File: src/rtl/counter_time_prog.sv
// counter_time_prog: programmable game timer.
// A prescaler divides the board clock down to a count step. The count runs up
// toward LIMIT or down toward 0, can be paused (E low) and preloaded, and
// raises a sticky end_time flag on the final step. It never wraps.
// Optional feature macro: COUNTER_TIME_BCD_EN adds the bcd_tens/bcd_ones
// outputs, a combinational decimal split of tempo (requires LIMIT <= 99).
module counter_time_prog #(
  parameter int CLK_FREQ  = 50_000_000,
  parameter int TICK_FREQ = 1,
  parameter int WIDTH     = 4,
  parameter int LIMIT     = 10
) (
  input  logic             clkt,
  input  logic             R,
  input  logic             E,
  input  logic             down,
  input  logic             load,
  input  logic [WIDTH-1:0] load_val,
  output logic [WIDTH-1:0] tempo,
  output logic             tick,
  output logic             end_time
`ifdef COUNTER_TIME_BCD_EN
  ,
  output logic [3:0]       bcd_tens,
  output logic [3:0]       bcd_ones
`endif
);

  // Clock cycles per count step and the prescaler width needed to hold DIV-1.
  localparam int DIV = CLK_FREQ / TICK_FREQ;
  localparam int PW  = (DIV > 1) ? $clog2(DIV) : 1;

  localparam logic [PW-1:0]    PRE_LAST = PW'(DIV - 1);
  localparam logic [PW-1:0]    PRE_ONE  = PW'(1);
  localparam logic [WIDTH-1:0] LIMIT_W  = WIDTH'(LIMIT);
  localparam logic [WIDTH-1:0] ONE_W    = WIDTH'(1);
  localparam logic [WIDTH-1:0] ZERO_W   = '0;

  // Parameter sanity: refuse to elaborate a configuration that cannot work.
  generate
    if (DIV < 2) begin : g_div_check
      $error("counter_time_prog: CLK_FREQ/TICK_FREQ must be at least 2");
    end
    if ((LIMIT < 1) || (longint'(LIMIT) > ((longint'(1) << WIDTH) - 1))) begin : g_limit_check
      $error("counter_time_prog: LIMIT must lie in 1 .. 2**WIDTH-1");
    end
`ifdef COUNTER_TIME_BCD_EN
    if (LIMIT > 99) begin : g_bcd_check
      $error("counter_time_prog: LIMIT must not exceed 99 when the BCD outputs are enabled");
    end
`endif
  endgenerate

  // Operating mode is not stored separately; it follows from E and the
  // sticky end flag, so DONE can only be left through R or load.
  typedef enum logic [1:0] {
    ST_PAUSE = 2'd0,
    ST_RUN   = 2'd1,
    ST_DONE  = 2'd2
  } state_t;

  state_t state;

  logic [PW-1:0]    prescaler_reg;
  logic [PW-1:0]    prescaler_next;
  logic [WIDTH-1:0] tempo_reg;
  logic [WIDTH-1:0] tempo_next;
  logic             tick_reg;
  logic             tick_next;
  logic             end_time_reg;
  logic             end_time_next;

  // Candidate values for a step in either direction.
  logic [WIDTH-1:0] tempo_inc;
  logic [WIDTH-1:0] tempo_dec;
  logic [WIDTH-1:0] load_clamped;
  logic             step_now;

  // Decode the current operating mode from the enable and the end flag.
  always_comb begin
    state = ST_PAUSE;
    if (end_time_reg) begin
      state = ST_DONE;
    end else if (E) begin
      state = ST_RUN;
    end
  end

  // Arithmetic helpers shared by the next-state logic.
  always_comb begin
    tempo_inc    = tempo_reg + ONE_W;
    tempo_dec    = tempo_reg - ONE_W;
    load_clamped = (load_val > LIMIT_W) ? LIMIT_W : load_val;
    step_now     = (state == ST_RUN) && (prescaler_reg == PRE_LAST);
  end

  // Next-state logic: load has priority over counting; reset lives in the register.
  always_comb begin
    prescaler_next = prescaler_reg;
    tempo_next     = tempo_reg;
    tick_next      = 1'b0;
    end_time_next  = end_time_reg;

    if (load) begin
      // Preload restarts the period and clears DONE, whatever the mode.
      tempo_next     = load_clamped;
      prescaler_next = '0;
      end_time_next  = 1'b0;
    end else begin
      case (state)
        ST_RUN: begin
          if (step_now) begin
            prescaler_next = '0;
            tick_next      = 1'b1;
            if (!down) begin
              if (tempo_reg >= LIMIT_W) begin
                // Already at (or beyond) the limit: hold and finish.
                end_time_next = 1'b1;
              end else begin
                tempo_next = tempo_inc;
                if (tempo_inc == LIMIT_W) begin
                  end_time_next = 1'b1;
                end
              end
            end else begin
              if (tempo_reg == ZERO_W) begin
                // Nothing left to count down: hold at zero and finish.
                end_time_next = 1'b1;
              end else begin
                tempo_next = tempo_dec;
                if (tempo_dec == ZERO_W) begin
                  end_time_next = 1'b1;
                end
              end
            end
          end else begin
            prescaler_next = prescaler_reg + PRE_ONE;
          end
        end
        // PAUSE keeps the prescaler phase; DONE freezes everything.
        default: begin
          prescaler_next = prescaler_reg;
        end
      endcase
    end
  end

  // State register with synchronous reset; the reset value of tempo follows down.
  always_ff @(posedge clkt) begin
    if (R) begin
      prescaler_reg <= '0;
      tempo_reg     <= down ? LIMIT_W : ZERO_W;
      tick_reg      <= 1'b0;
      end_time_reg  <= 1'b0;
    end else begin
      prescaler_reg <= prescaler_next;
      tempo_reg     <= tempo_next;
      tick_reg      <= tick_next;
      end_time_reg  <= end_time_next;
    end
  end

  assign tempo    = tempo_reg;
  assign tick     = tick_reg;
  assign end_time = end_time_reg;

`ifdef COUNTER_TIME_BCD_EN
  logic [31:0] tempo_ext;

  // Decimal split for the 7-segment decoders, valid alongside tempo.
  always_comb begin
    tempo_ext = 32'(tempo_reg);
    bcd_tens  = 4'(tempo_ext / 32'd10);
    bcd_ones  = 4'(tempo_ext % 32'd10);
  end
`endif

endmodule

File: config.mk
export PLATFORM = ihp-sg13g2
export DESIGN_NAME = counter_time_prog
export DESIGN_NICKNAME = d
export VERILOG_FILES = /design/src/rtl/counter_time_prog.sv
export SDC_FILE = /design/constraint.sdc
export NUM_CORES = 1
export LEC_CHECK = 0
export ABC_AREA = 1
export BUFFER_PORTS_ARGS = -buffer_cell sg13g2_buf_2
export CELL_PAD_IN_SITES_DETAIL_PLACEMENT = 1
export CELL_PAD_IN_SITES_GLOBAL_PLACEMENT = 1
export CORE_MARGIN = 22
export CORE_UTILIZATION = 43
export CTS_BUF_LIST = sg13g2_buf_8
export DETAILED_ROUTE_END_ITERATION = 10
export GPL_TIMING_DRIVEN = 1
export PLACE_DENSITY = 0.89
export SLEW_MARGIN = 20
export SYNTH_ARGS = -nofsm -noshare
export SYNTH_HDL_FRONTEND = slang
export SYNTH_SLANG_ARGS = --single-unit
File: constraint.sdc
create_clock -name clkt -period 1 [get_ports clkt]
set_input_delay 0.15 -clock clkt [delete_from_list [all_inputs] [get_ports clkt]]
set_output_delay 0.15 -clock clkt [all_outputs]
set_load 0.01 [all_outputs]
==> results.py, run 1 <==
metrics = {
    "detailed_routing": {
        "drt_drc_violations_left": 0,
        "totalWireLength_mm": 11.45,
        "dr_total_vias": 2277,
        "antenna_left": 0,
        "avgRoutedWirePerCell_um": 28.78,
        "via_per_inst": 5.721,
        "drt_pre_antenna_iters": 4,
        "dr.first_iter.drc_count": 190,
    },
    "synth": {
        "synth_warnings": 1,
        "dominantRegCellSynth": "sg13g2_dfrbpq_1",
        "synth_most_common_cell": "sg13g2_nand2_1",
        "synthCells": 240,
        "synthesis.area_per_instance_um2": 13.58,
        "synthDominantAreaCellType": "sg13g2_dfrbpq_1",
        "seq_area_frac_synth_pct": 48.11,
        "syn-cell-area_um2": 3259,
        "synth_cell_types": 24,
        "cell_types_occupying_the_most_area_after_synthesis": "sg13g2_dfrbpq_1 (48%), sg13g2_nand2_1 (9.8%), sg13g2_nor2_1 (9.4%)",
        "yosys_register_bits": 32,
        "post_synth_most_frequent_cells": "sg13g2_nand2_1 (44), sg13g2_nor2_1 (42), sg13g2_dfrbpq_1 (32)",
        "synth_top_area_share_pct": 48.11,
    },
    "min_path": {
        "timing.hold.worst.start": "load_val[2]",
        "min_path_cells": 5,
        "min_to": "tempo[2]",
        "timing.hold.worst.class": "primary input to flop",
    },
    "critical_path": {
        "end_of_the_worst_register_to_register_path": "prescaler_reg[23]",
        "cp_data_required_time_ns": 1.05,
        "critPathCaptureType": "flop",
        "worstRegToRegCells": 9,
        "slowest_delay_ns": 0.22,
        "crit_family": "simple AND/OR/NAND/NOR gates",
        "r2r-start": "prescaler_reg[7]",
        "reg2reg_setup_slack_ns": -0.20,
        "crit_slowest_cell": "sg13g2_dfrbpq_1",
        "critical_path.cell_chain": "nand2_1, nor2b_2, nand2_1, nor2b_2, nand3_1, buf_4, buf_1, a22oi_1, nor2_2",
        "worstSetupStartpointType": "flop",
        "path_type_of_the_worst_setup_path": "flop to flop",
        "critical_path_buf_inv_count": 2,
        "critPathArrivalTime_ns": 1.24,
        "cp_max_fo": 4,
    },
    "die": {
        "fp-row-count": 22,
        "die_area_um2": 17180,
        "fp.dieW_um": 131.1,
        "ioPinCount": 15,
        "initial_core_util_pct": 45.10,
        "die_y_um": 131.1,
        "tapCellCount": 0,
        "floorplan.core_area_um2": 7225,
    },
    "sta": {
        "final.setup.worst_slack_ns": -0.1973,
        "rsz0062_at_grt": "true",
        "max_slew_violations": 0,
        "setup_tns_ns": -3.235,
        "timing.max_slew.rel_slack_pct": 91.19,
        "layout_min_cycle_time_ns": 1.197,
        "final.period_utilization_pct": 119.7,
        "fin_worst_skew_ns": 0.006375,
        "setup-violations-final": 24,
        "timing.fmax_ghz": 0.8352,
        "report.final.hold_viol_count": 0,
        "worst_pin_slew_ns": 0.2210,
        "hold_slack_ns": 0.3126,
        "pins_over_their_fanout_limit": 0,
    },
    "layout": {
        "synthToLayoutAreaGrowth_pct": 52.06,
        "fin_util_pct": 68.58,
        "number_of_flip_flops_in_the_largest_register": 26,
        "final_net_count": 402,
        "diode_insertion_count_for_antenna_repair": 0,
        "drive_gt1_share_pct": 36.18,
    },
    "status": {
        "violations": "negative setup slack",
        "run_status": "complete, but fails checks",
    },
    "pwr": {
        "cellPowerDensity_nw_per_um2": 633.4,
        "irDropWorstVdd_v": 0.006558,
        "total_leakage_power_uw": 0.1180,
    },
    "grt": {
        "wire_length_of_the_first_global_routing_pass_mm": 14.59,
        "number_of_global_route_vias_before_repair": 2146,
        "maximum_number_of_pins_on_one_net_before_global_route_repair": 9,
        "number_of_antenna_violations_at_the_first_check_in_global_routing": 0,
        "grt_use_total_pct": 7.543,
        "total_gr_overflow": 0,
    },
    "place": {
        "globalplace.congestion": 0.4978,
        "portBuffers": 14,
        "place_ws_ns": -0.1415,
        "dp_wirelength_mm": 5.553,
    },
    "clocking": {
        "insertion_delay_of_the_later_clocked_pin_in_the_worst_skew_pair_ns": 0.17,
        "clock_tree.root_cell": "sg13g2_buf_8",
        "cts_buffer_depth": 2,
        "clk_pin_slew_worst_paths_ns": 0.03,
        "cts-buffers-inserted": 9,
        "clkSinkCount": 32,
        "htree_levels": 3,
        "cts_tree": "built",
    },
    "flow_run": {
        "max_cap_violations": 0,
    },
}
[tightest hold or removal path: cells and delay by family]
kind,cells,cell delay (ns)
AOI/OAI and AO/OA,2,0.12
buffers and inverters,1,0.07
and+or+nand+nor,2,0.11
[cell type report]
type,instances,area [µm²]
fill,526,2270
multi-input combinational,175,1755
sequential,32,1597
timing repair buffer,112,921.7
tie,32,232.2
clock buffer,9,212.3
inverter,31,199.6
clock inverter,7,38.10
[cells by family after synthesis]
kind of cell | share of synthesized area, %
DFF | 48.11
buffers and inverters | 5.512
other | 0.2227
and+or+nand+nor | 38.42
xor gates and xnor gates | 0.4454
AOI/OAI and AO/OA | 7.293
[what timing repair did]
action / in CTS / in global routing
gates cloned: 0 / 0
resized for setup: 28 / 66
setup buffers: 12 / 15
hold buffers: 0 / 0
pin swaps: 18 / 28
setup endpoints to repair: 24 / 30
[worst max path at each step]
stage	slack, ns	end	cells past startpoint	start
after floorplan	-0.05	prescaler_reg[25]	9	prescaler_reg[0]
after global placement	-0.09	tempo[3]	10	prescaler_reg[14]
after detailed placement	-0.14	prescaler_reg[14]	8	E
after CTS	-0.12	prescaler_reg[13]	8	prescaler_reg[0]
after global routing	-0.28	prescaler_reg[25]	10	prescaler_reg[7]
final	-0.20	prescaler_reg[23]	9	prescaler_reg[7]
[routing by layer]
| layer | global-route usage, % | part of all wire, % | routed length (µm) |
|---|---|---|---|
| Metal2 | 21.82 | 56 | 6446 |
| Metal3 | 9.589 | 34 | 3911 |
| Metal4 | 0.4045 | 9.6 | 1096 |
| Metal5 | 0 | 0 | 0 |
[through the flow]
step	instance area, µm²	cells	total power (µW)
after floorplan	3502	271	1889
after global placement	4200	362	1969
after detailed placement	4200	362	1978
after CTS	4647	389	3077
after global routing	4955	398	3228
final	4955	398	3139
[power breakdown]
| part | internal, µW | switching (µW) |
|---|---|---|
| Combinational | 93.6 | 163 |
| Clock | 682 | 429 |
| Sequential | 1760 | 11.4 |
| Total | 2540 | 603 |
[layout by cell type (no fill, tap or decap), drive strengths merged, types with 10 or more instances in the layout]
cell,instances
nor2,47
buf,121
inv,38
a21oi,15
dfrbpq,32
tiehi,32
nor3,15
nor2b,12
nand3,14
nand2,51
o21ai,10
Note: power is estimated with default switching activity, not from simulation.
==> inputs of run 2 (changes only) <==
Settings changed: ABC_AREA 1 to 0, CORE_UTILIZATION 43 to 44, PLACE_DENSITY 0.89 to 0.88.
==> results.py, run 2 <==
metrics = {
    "layout": {
        "drive_gt1_share_pct": 24.92,
        "fin_util_pct": 66.69,
        "diode_insertion_count_for_antenna_repair": 0,
        "number_of_flip_flops_in_the_largest_register": 26,
        "fin_cells": 333,
        "final_net_count": 337,
        "synthToLayoutAreaGrowth_pct": 47.22,
        "mostFrequentLayoutCells": "sg13g2_buf_1 (59), sg13g2_tiehi (32), sg13g2_buf_2 (26), sg13g2_dfrbpq_1 (23)",
        "most_frequent_standard_cell_in_the_layout_excluding_fill_and_tap_cells": "sg13g2_buf_1",
    },
    "sta": {
        "timing.fmax_ghz": 0.7499,
        "layout_min_cycle_time_ns": 1.333,
        "max_slew_violations": 0,
        "final.setup.worst_slack_ns": -0.3335,
        "setup-violations-final": 27,
        "report.final.hold_viol_count": 0,
        "hold_slack_ns": 0.2482,
        "setup_tns_ns": -6.220,
        "final.period_utilization_pct": 133.3,
        "pins_over_their_fanout_limit": 0,
        "worst_pin_slew_ns": 0.1962,
        "rsz0062_at_grt": "true",
        "timing.max_slew.rel_slack_pct": 92.18,
        "fin_worst_skew_ns": 0.006402,
    },
    "flow_run": {
        "max_cap_violations": 0,
    },
    "grt": {
        "grt_use_total_pct": 7.764,
        "number_of_global_route_vias_before_repair": 1959,
        "number_of_antenna_violations_at_the_first_check_in_global_routing": 0,
        "maximum_number_of_pins_on_one_net_before_global_route_repair": 9,
        "wire_length_of_the_first_global_routing_pass_mm": 13.54,
        "total_gr_overflow": 0,
    },
    "synth": {
        "synth_most_common_cell": "sg13g2_dfrbpq_1",
        "yosys_register_bits": 32,
        "synthCells": 193,
        "dominantRegCellSynth": "sg13g2_dfrbpq_1",
        "synthesis.area_per_instance_um2": 16.58,
        "synth_top_area_share_pct": 48.98,
        "seq_area_frac_synth_pct": 48.98,
        "synth_warnings": 1,
        "syn-cell-area_um2": 3201,
        "synth_cell_types": 31,
        "cell_types_occupying_the_most_area_after_synthesis": "sg13g2_dfrbpq_1 (49%), sg13g2_xor2_1 (8.2%), sg13g2_nor2_1 (6.6%)",
        "synthDominantAreaCellType": "sg13g2_dfrbpq_1",
        "post_synth_most_frequent_cells": "sg13g2_dfrbpq_1 (32), sg13g2_nor2_1 (29), sg13g2_xor2_1 (18)",
    },
    "clocking": {
        "clock_tree.root_cell": "sg13g2_buf_8",
        "cts_buffer_depth": 2,
        "cts-buffers-inserted": 9,
        "cts_tree": "built",
        "htree_levels": 3,
        "clkSinkCount": 32,
        "clk_pin_slew_worst_paths_ns": 0.03,
        "cts_hold_buf": 0,
        "insertion_delay_of_the_later_clocked_pin_in_the_worst_skew_pair_ns": 0.17,
    },
    "die": {
        "die_y_um": 129.3,
        "fp.dieW_um": 129.3,
        "initial_core_util_pct": 45.30,
        "fp-row-count": 22,
        "die_area_um2": 16720,
        "floorplan.core_area_um2": 7065,
        "ioPinCount": 15,
        "tapCellCount": 0,
    },
    "pwr": {
        "total_leakage_power_uw": 0.1344,
        "post-layout-total-power_uw": 3088,
        "cellPowerDensity_nw_per_um2": 655.3,
        "irDropWorstVdd_v": 0.004158,
    },
    "detailed_routing": {
        "dr_total_vias": 2004,
        "antenna_left": 0,
        "dr.first_iter.drc_count": 157,
        "avgRoutedWirePerCell_um": 29.35,
        "drt_pre_antenna_iters": 4,
        "drt_drc_violations_left": 0,
        "via_per_inst": 6.018,
        "totalWireLength_mm": 9.775,
    },
    "status": {
        "violations": "negative setup slack",
        "run_status": "complete, but fails checks",
    },
    "critical_path": {
        "cp_data_required_time_ns": 1.04,
        "critPathCaptureType": "flop",
        "critPathArrivalTime_ns": 1.38,
        "worstSetupStartpointType": "flop",
        "path_type_of_the_worst_setup_path": "flop to flop",
        "cp_max_fo": 4,
    },
    "place": {
        "dp_wirelength_mm": 5.409,
        "globalplace.congestion": 0.4858,
        "portBuffers": 14,
        "placed_cells": 294,
    },
    "min_path": {
        "timing.hold.worst.class": "primary input to flop",
    },
}
## run 2: layout make-up
type | instances | area [µm²]
tie cells | 32 | 232.2
clock buffers | 9 | 212.3
multi-input cells | 147 | 1637
fillers | 489 | 2353
clock inverters | 7 | 38.10
flip-flops and latches | 32 | 1584
repair buffers | 98 | 965.3
inverters | 8 | 43.55
## run 2: worst paths after layout
kind,cells after the start,startpoint,endpoint,slack [ns]
hold / removal,3,load_val[3],tempo[2],0.25
setup reg to reg,10,prescaler_reg[3],prescaler_reg[25],-0.33
hold reg to reg,3,prescaler_reg[23],prescaler_reg[23],0.38
setup / recovery,10,prescaler_reg[3],prescaler_reg[25],-0.33
## run 2: power breakdown
| group | total [µW] | internal (µW) | switching, µW |
|---|---|---|---|
| Sequential | 1770 | 1750 | 15.4 |
| Clock | 1110 | 681 | 429 |
| Combinational | 207 | 82.7 | 125 |
| Total | 3090 | 2520 | 569 |
## run 2: what timing repair did
| action | CTS | global route |
|---|---|---|
| setup buffers | 14 | 12 |
| cloned | 0 | 0 |
| endpoints found under the setup margin | 28 | 28 |
| pin swaps | 18 | 20 |
| resized for setup | 23 | 30 |
## run 2: cell families (layout without fill, tap and decap cells)
kind of cell              after synthesis  in the layout  share of synthesized area [%]
other                                   1             32                         0.2268
xor gates and xnor gates               23             23                          10.43
AOI/OAI and AO/OA                      21             21                          6.742
and+or+nand+nor                        99             99                          28.57
muxes                                   4              4                          2.268
DFF                                    32             32                          48.98
buffers and inverters                  13            122                          2.778
## run 2: metrics by stage
stage / worst slack (ns) / instance area, µm²
global route: -0.3975 / 4712
floorplan: -0.2260 / 3482
CTS: -0.2066 / 4480
detailed placement: -0.2262 / 4021
global placement: -0.1737 / 4021
finish: -0.3335 / 4712
## run 2: critical path: stages (launching register included)
cell	delay (ns)
sg13g2_dfrbpq_1	0.18
sg13g2_nand3_1	0.11
sg13g2_buf_4	0.11
sg13g2_nor3_2	0.13
sg13g2_buf_2	0.13
sg13g2_buf_1	0.08
sg13g2_nand3_1	0.09
sg13g2_buf_4	0.12
sg13g2_buf_8	0.08
sg13g2_o21ai_1	0.10
sg13g2_a21oi_1	0.09
## run 2: layer usage
| layer | global-route usage, % | up-vias | wire length (µm) |
|---|---|---|---|
| Metal1 | - | 934 | - |
| Metal2 | 23.25 | 982 | 5761 |
| Metal3 | 9.111 | 84 | 3344 |
| Metal4 | 0.6377 | 4 | 622 |
| Metal5 | 0 | - | 47 |
==> inputs of run 3 (changes only) <==
Clock period 1 ns to 1.15 ns, I/O delays scaled along.
==> results.py, run 3 (same netlist as run 2, synthesis figures left out) <==
metrics = {
    "status": {
        "run_status": "complete, but fails checks",
        "violations": "negative setup slack",
    },
    "critical_path": {
        "worstSetupStartpointType": "flop",
        "cp_max_fo": 4,
        "path_type_of_the_worst_setup_path": "flop to flop",
        "critPathArrivalTime_ns": 1.31,
        "cp_data_required_time_ns": 1.17,
        "critPathCaptureType": "flop",
    },
    "die": {
        "initial_core_util_pct": 45.30,
        "die_y_um": 129.3,
        "die_area_um2": 16720,
        "floorplan.core_area_um2": 7065,
        "ioPinCount": 15,
        "fp.dieW_um": 129.3,
        "tapCellCount": 0,
        "fp-row-count": 22,
    },
    "sta": {
        "final.period_utilization_pct": 112.2,
        "max_slew_violations": 0,
        "report.final.hold_viol_count": 0,
        "timing.fmax_ghz": 0.7750,
        "timing.max_slew.rel_slack_pct": 91.79,
        "setup-violations-final": 24,
        "pins_over_their_fanout_limit": 0,
        "layout_min_cycle_time_ns": 1.290,
        "fin_worst_skew_ns": 0.004751,
        "final.setup.worst_slack_ns": -0.1402,
        "worst_pin_slew_ns": 0.2059,
        "rsz0062_at_grt": "true",
    },
    "layout": {
        "fin_cells": 313,
        "diode_insertion_count_for_antenna_repair": 0,
        "number_of_flip_flops_in_the_largest_register": 26,
        "final_net_count": 317,
        "drive_gt1_share_pct": 22.68,
        "synthToLayoutAreaGrowth_pct": 39.46,
        "mostFrequentLayoutCells": "sg13g2_buf_1 (46), sg13g2_tiehi (32), sg13g2_dfrbpq_1 (27), sg13g2_buf_2 (24)",
        "most_frequent_standard_cell_in_the_layout_excluding_fill_and_tap_cells": "sg13g2_buf_1",
        "fin_util_pct": 63.17,
    },
    "flow_run": {
        "max_cap_violations": 0,
    },
    "detailed_routing": {
        "wl_metal2_mm": 4.805,
        "wl_metal3_mm": 2.713,
        "dr_total_vias": 1800,
        "routed-wl-metal4_um": 475,
        "dr.first_iter.drc_count": 76,
        "via_per_inst": 5.751,
        "totalWireLength_mm": 7.995,
        "avgRoutedWirePerCell_um": 25.54,
        "drt_pre_antenna_iters": 4,
        "antenna_left": 0,
        "drt_drc_violations_left": 0,
    },
    "clocking": {
        "clock_tree.root_cell": "sg13g2_buf_8",
        "clk_pin_slew_worst_paths_ns": 0.03,
        "cts_buffer_depth": 2,
        "cts_hold_buf": 0,
        "insertion_delay_of_the_later_clocked_pin_in_the_worst_skew_pair_ns": 0.18,
        "cts-buffers-inserted": 9,
        "cts_tree": "built",
        "htree_levels": 3,
        "clkSinkCount": 32,
    },
    "pwr": {
        "cellPowerDensity_nw_per_um2": 595.3,
        "irDropWorstVdd_v": 0.004841,
        "total_leakage_power_uw": 0.1508,
    },
    "place": {
        "globalplace.congestion": 0.4862,
        "dp_wirelength_mm": 5.031,
        "placed_cells": 280,
        "portBuffers": 14,
    },
    "grt": {
        "number_of_antenna_violations_at_the_first_check_in_global_routing": 0,
        "total_gr_overflow": 0,
        "grt_use_total_pct": 6.593,
        "wire_length_of_the_first_global_routing_pass_mm": 11.74,
        "number_of_global_route_vias_before_repair": 1811,
        "maximum_number_of_pins_on_one_net_before_global_route_repair": 9,
    },
    "min_path": {
        "timing.hold.worst.class": "primary input to flop",
    },
}
-- run 3: layout make-up --
cell class | instances | area [µm²]
fill | 494 | 2602
multi-input combinational | 147 | 1629
sequential | 32 | 1577
timing repair buffer | 78 | 731.2
tie | 32 | 232.2
clock buffer | 9 | 212.3
inverter | 8 | 43.55
clock inverter | 7 | 38.10
-- run 3: power by group --
group          switching [µW]  internal (µW)
logic                    84.1           65.4
clock network             374            592
registers                16.1           1520
-- run 3: timing repair --
| action | CTS | global route |
|---|---|---|
| setup endpoints to repair | 20 | 26 |
| cloned | 0 | 0 |
| setup buffers | 12 | 11 |
| pin swaps | 10 | 30 |
| resized for setup | 11 | 25 |
-- run 3: path summary, 6_finish.rpt --
check	to	slack (ns)	cells past startpoint	from
setup / recovery	prescaler_reg[23]	-0.14	7	prescaler_reg[3]
hold / removal	tempo[0]	0.21	3	load_val[0]
setup reg to reg	prescaler_reg[23]	-0.14	7	prescaler_reg[3]
hold reg to reg	prescaler_reg[17]	0.33	2	prescaler_reg[17]
-- run 3: metrics by stage --
step / setup slack, ns / hold slack, ns / TNS, ns / cell area [µm²] / power, µW
finish: -0.1402 / 0.2082 / -1.494 / 4463 / 2657
global route: -0.2350 / 0.2183 / -3.254 / 4463 / 2735
CTS: -0.09780 / 0.1978 / -0.8256 / 4300 / 2644
detailed placement: -0.1584 / 0.3265 / -1.314 / 3912 / 1686
global placement: -0.03358 / 0.2906 / -0.05966 / 3912 / 1681
floorplan: -0.07628 / 0.2770 / -0.2884 / 3476 / 1641
-- run 3: layer usage --
layer	part of all wire, %	global-route usage, %	vias up
Metal4	5.9	0.6087	0
Metal2	60	18.93	831
Metal3	34	8.300	67
Metal5	0	0	-
Metal1	-	-	902
-- run 3: critical path, stage by stage (launching register included) --
cell and delay, ns:
sg13g2_dfrbpq_1 0.18, sg13g2_nand3_1 0.11, sg13g2_buf_2 0.11, sg13g2_nor3_2 0.14, sg13g2_buf_2 0.14, sg13g2_nand3_1 0.14, sg13g2_or2_1 0.16, sg13g2_a221oi_1 0.15
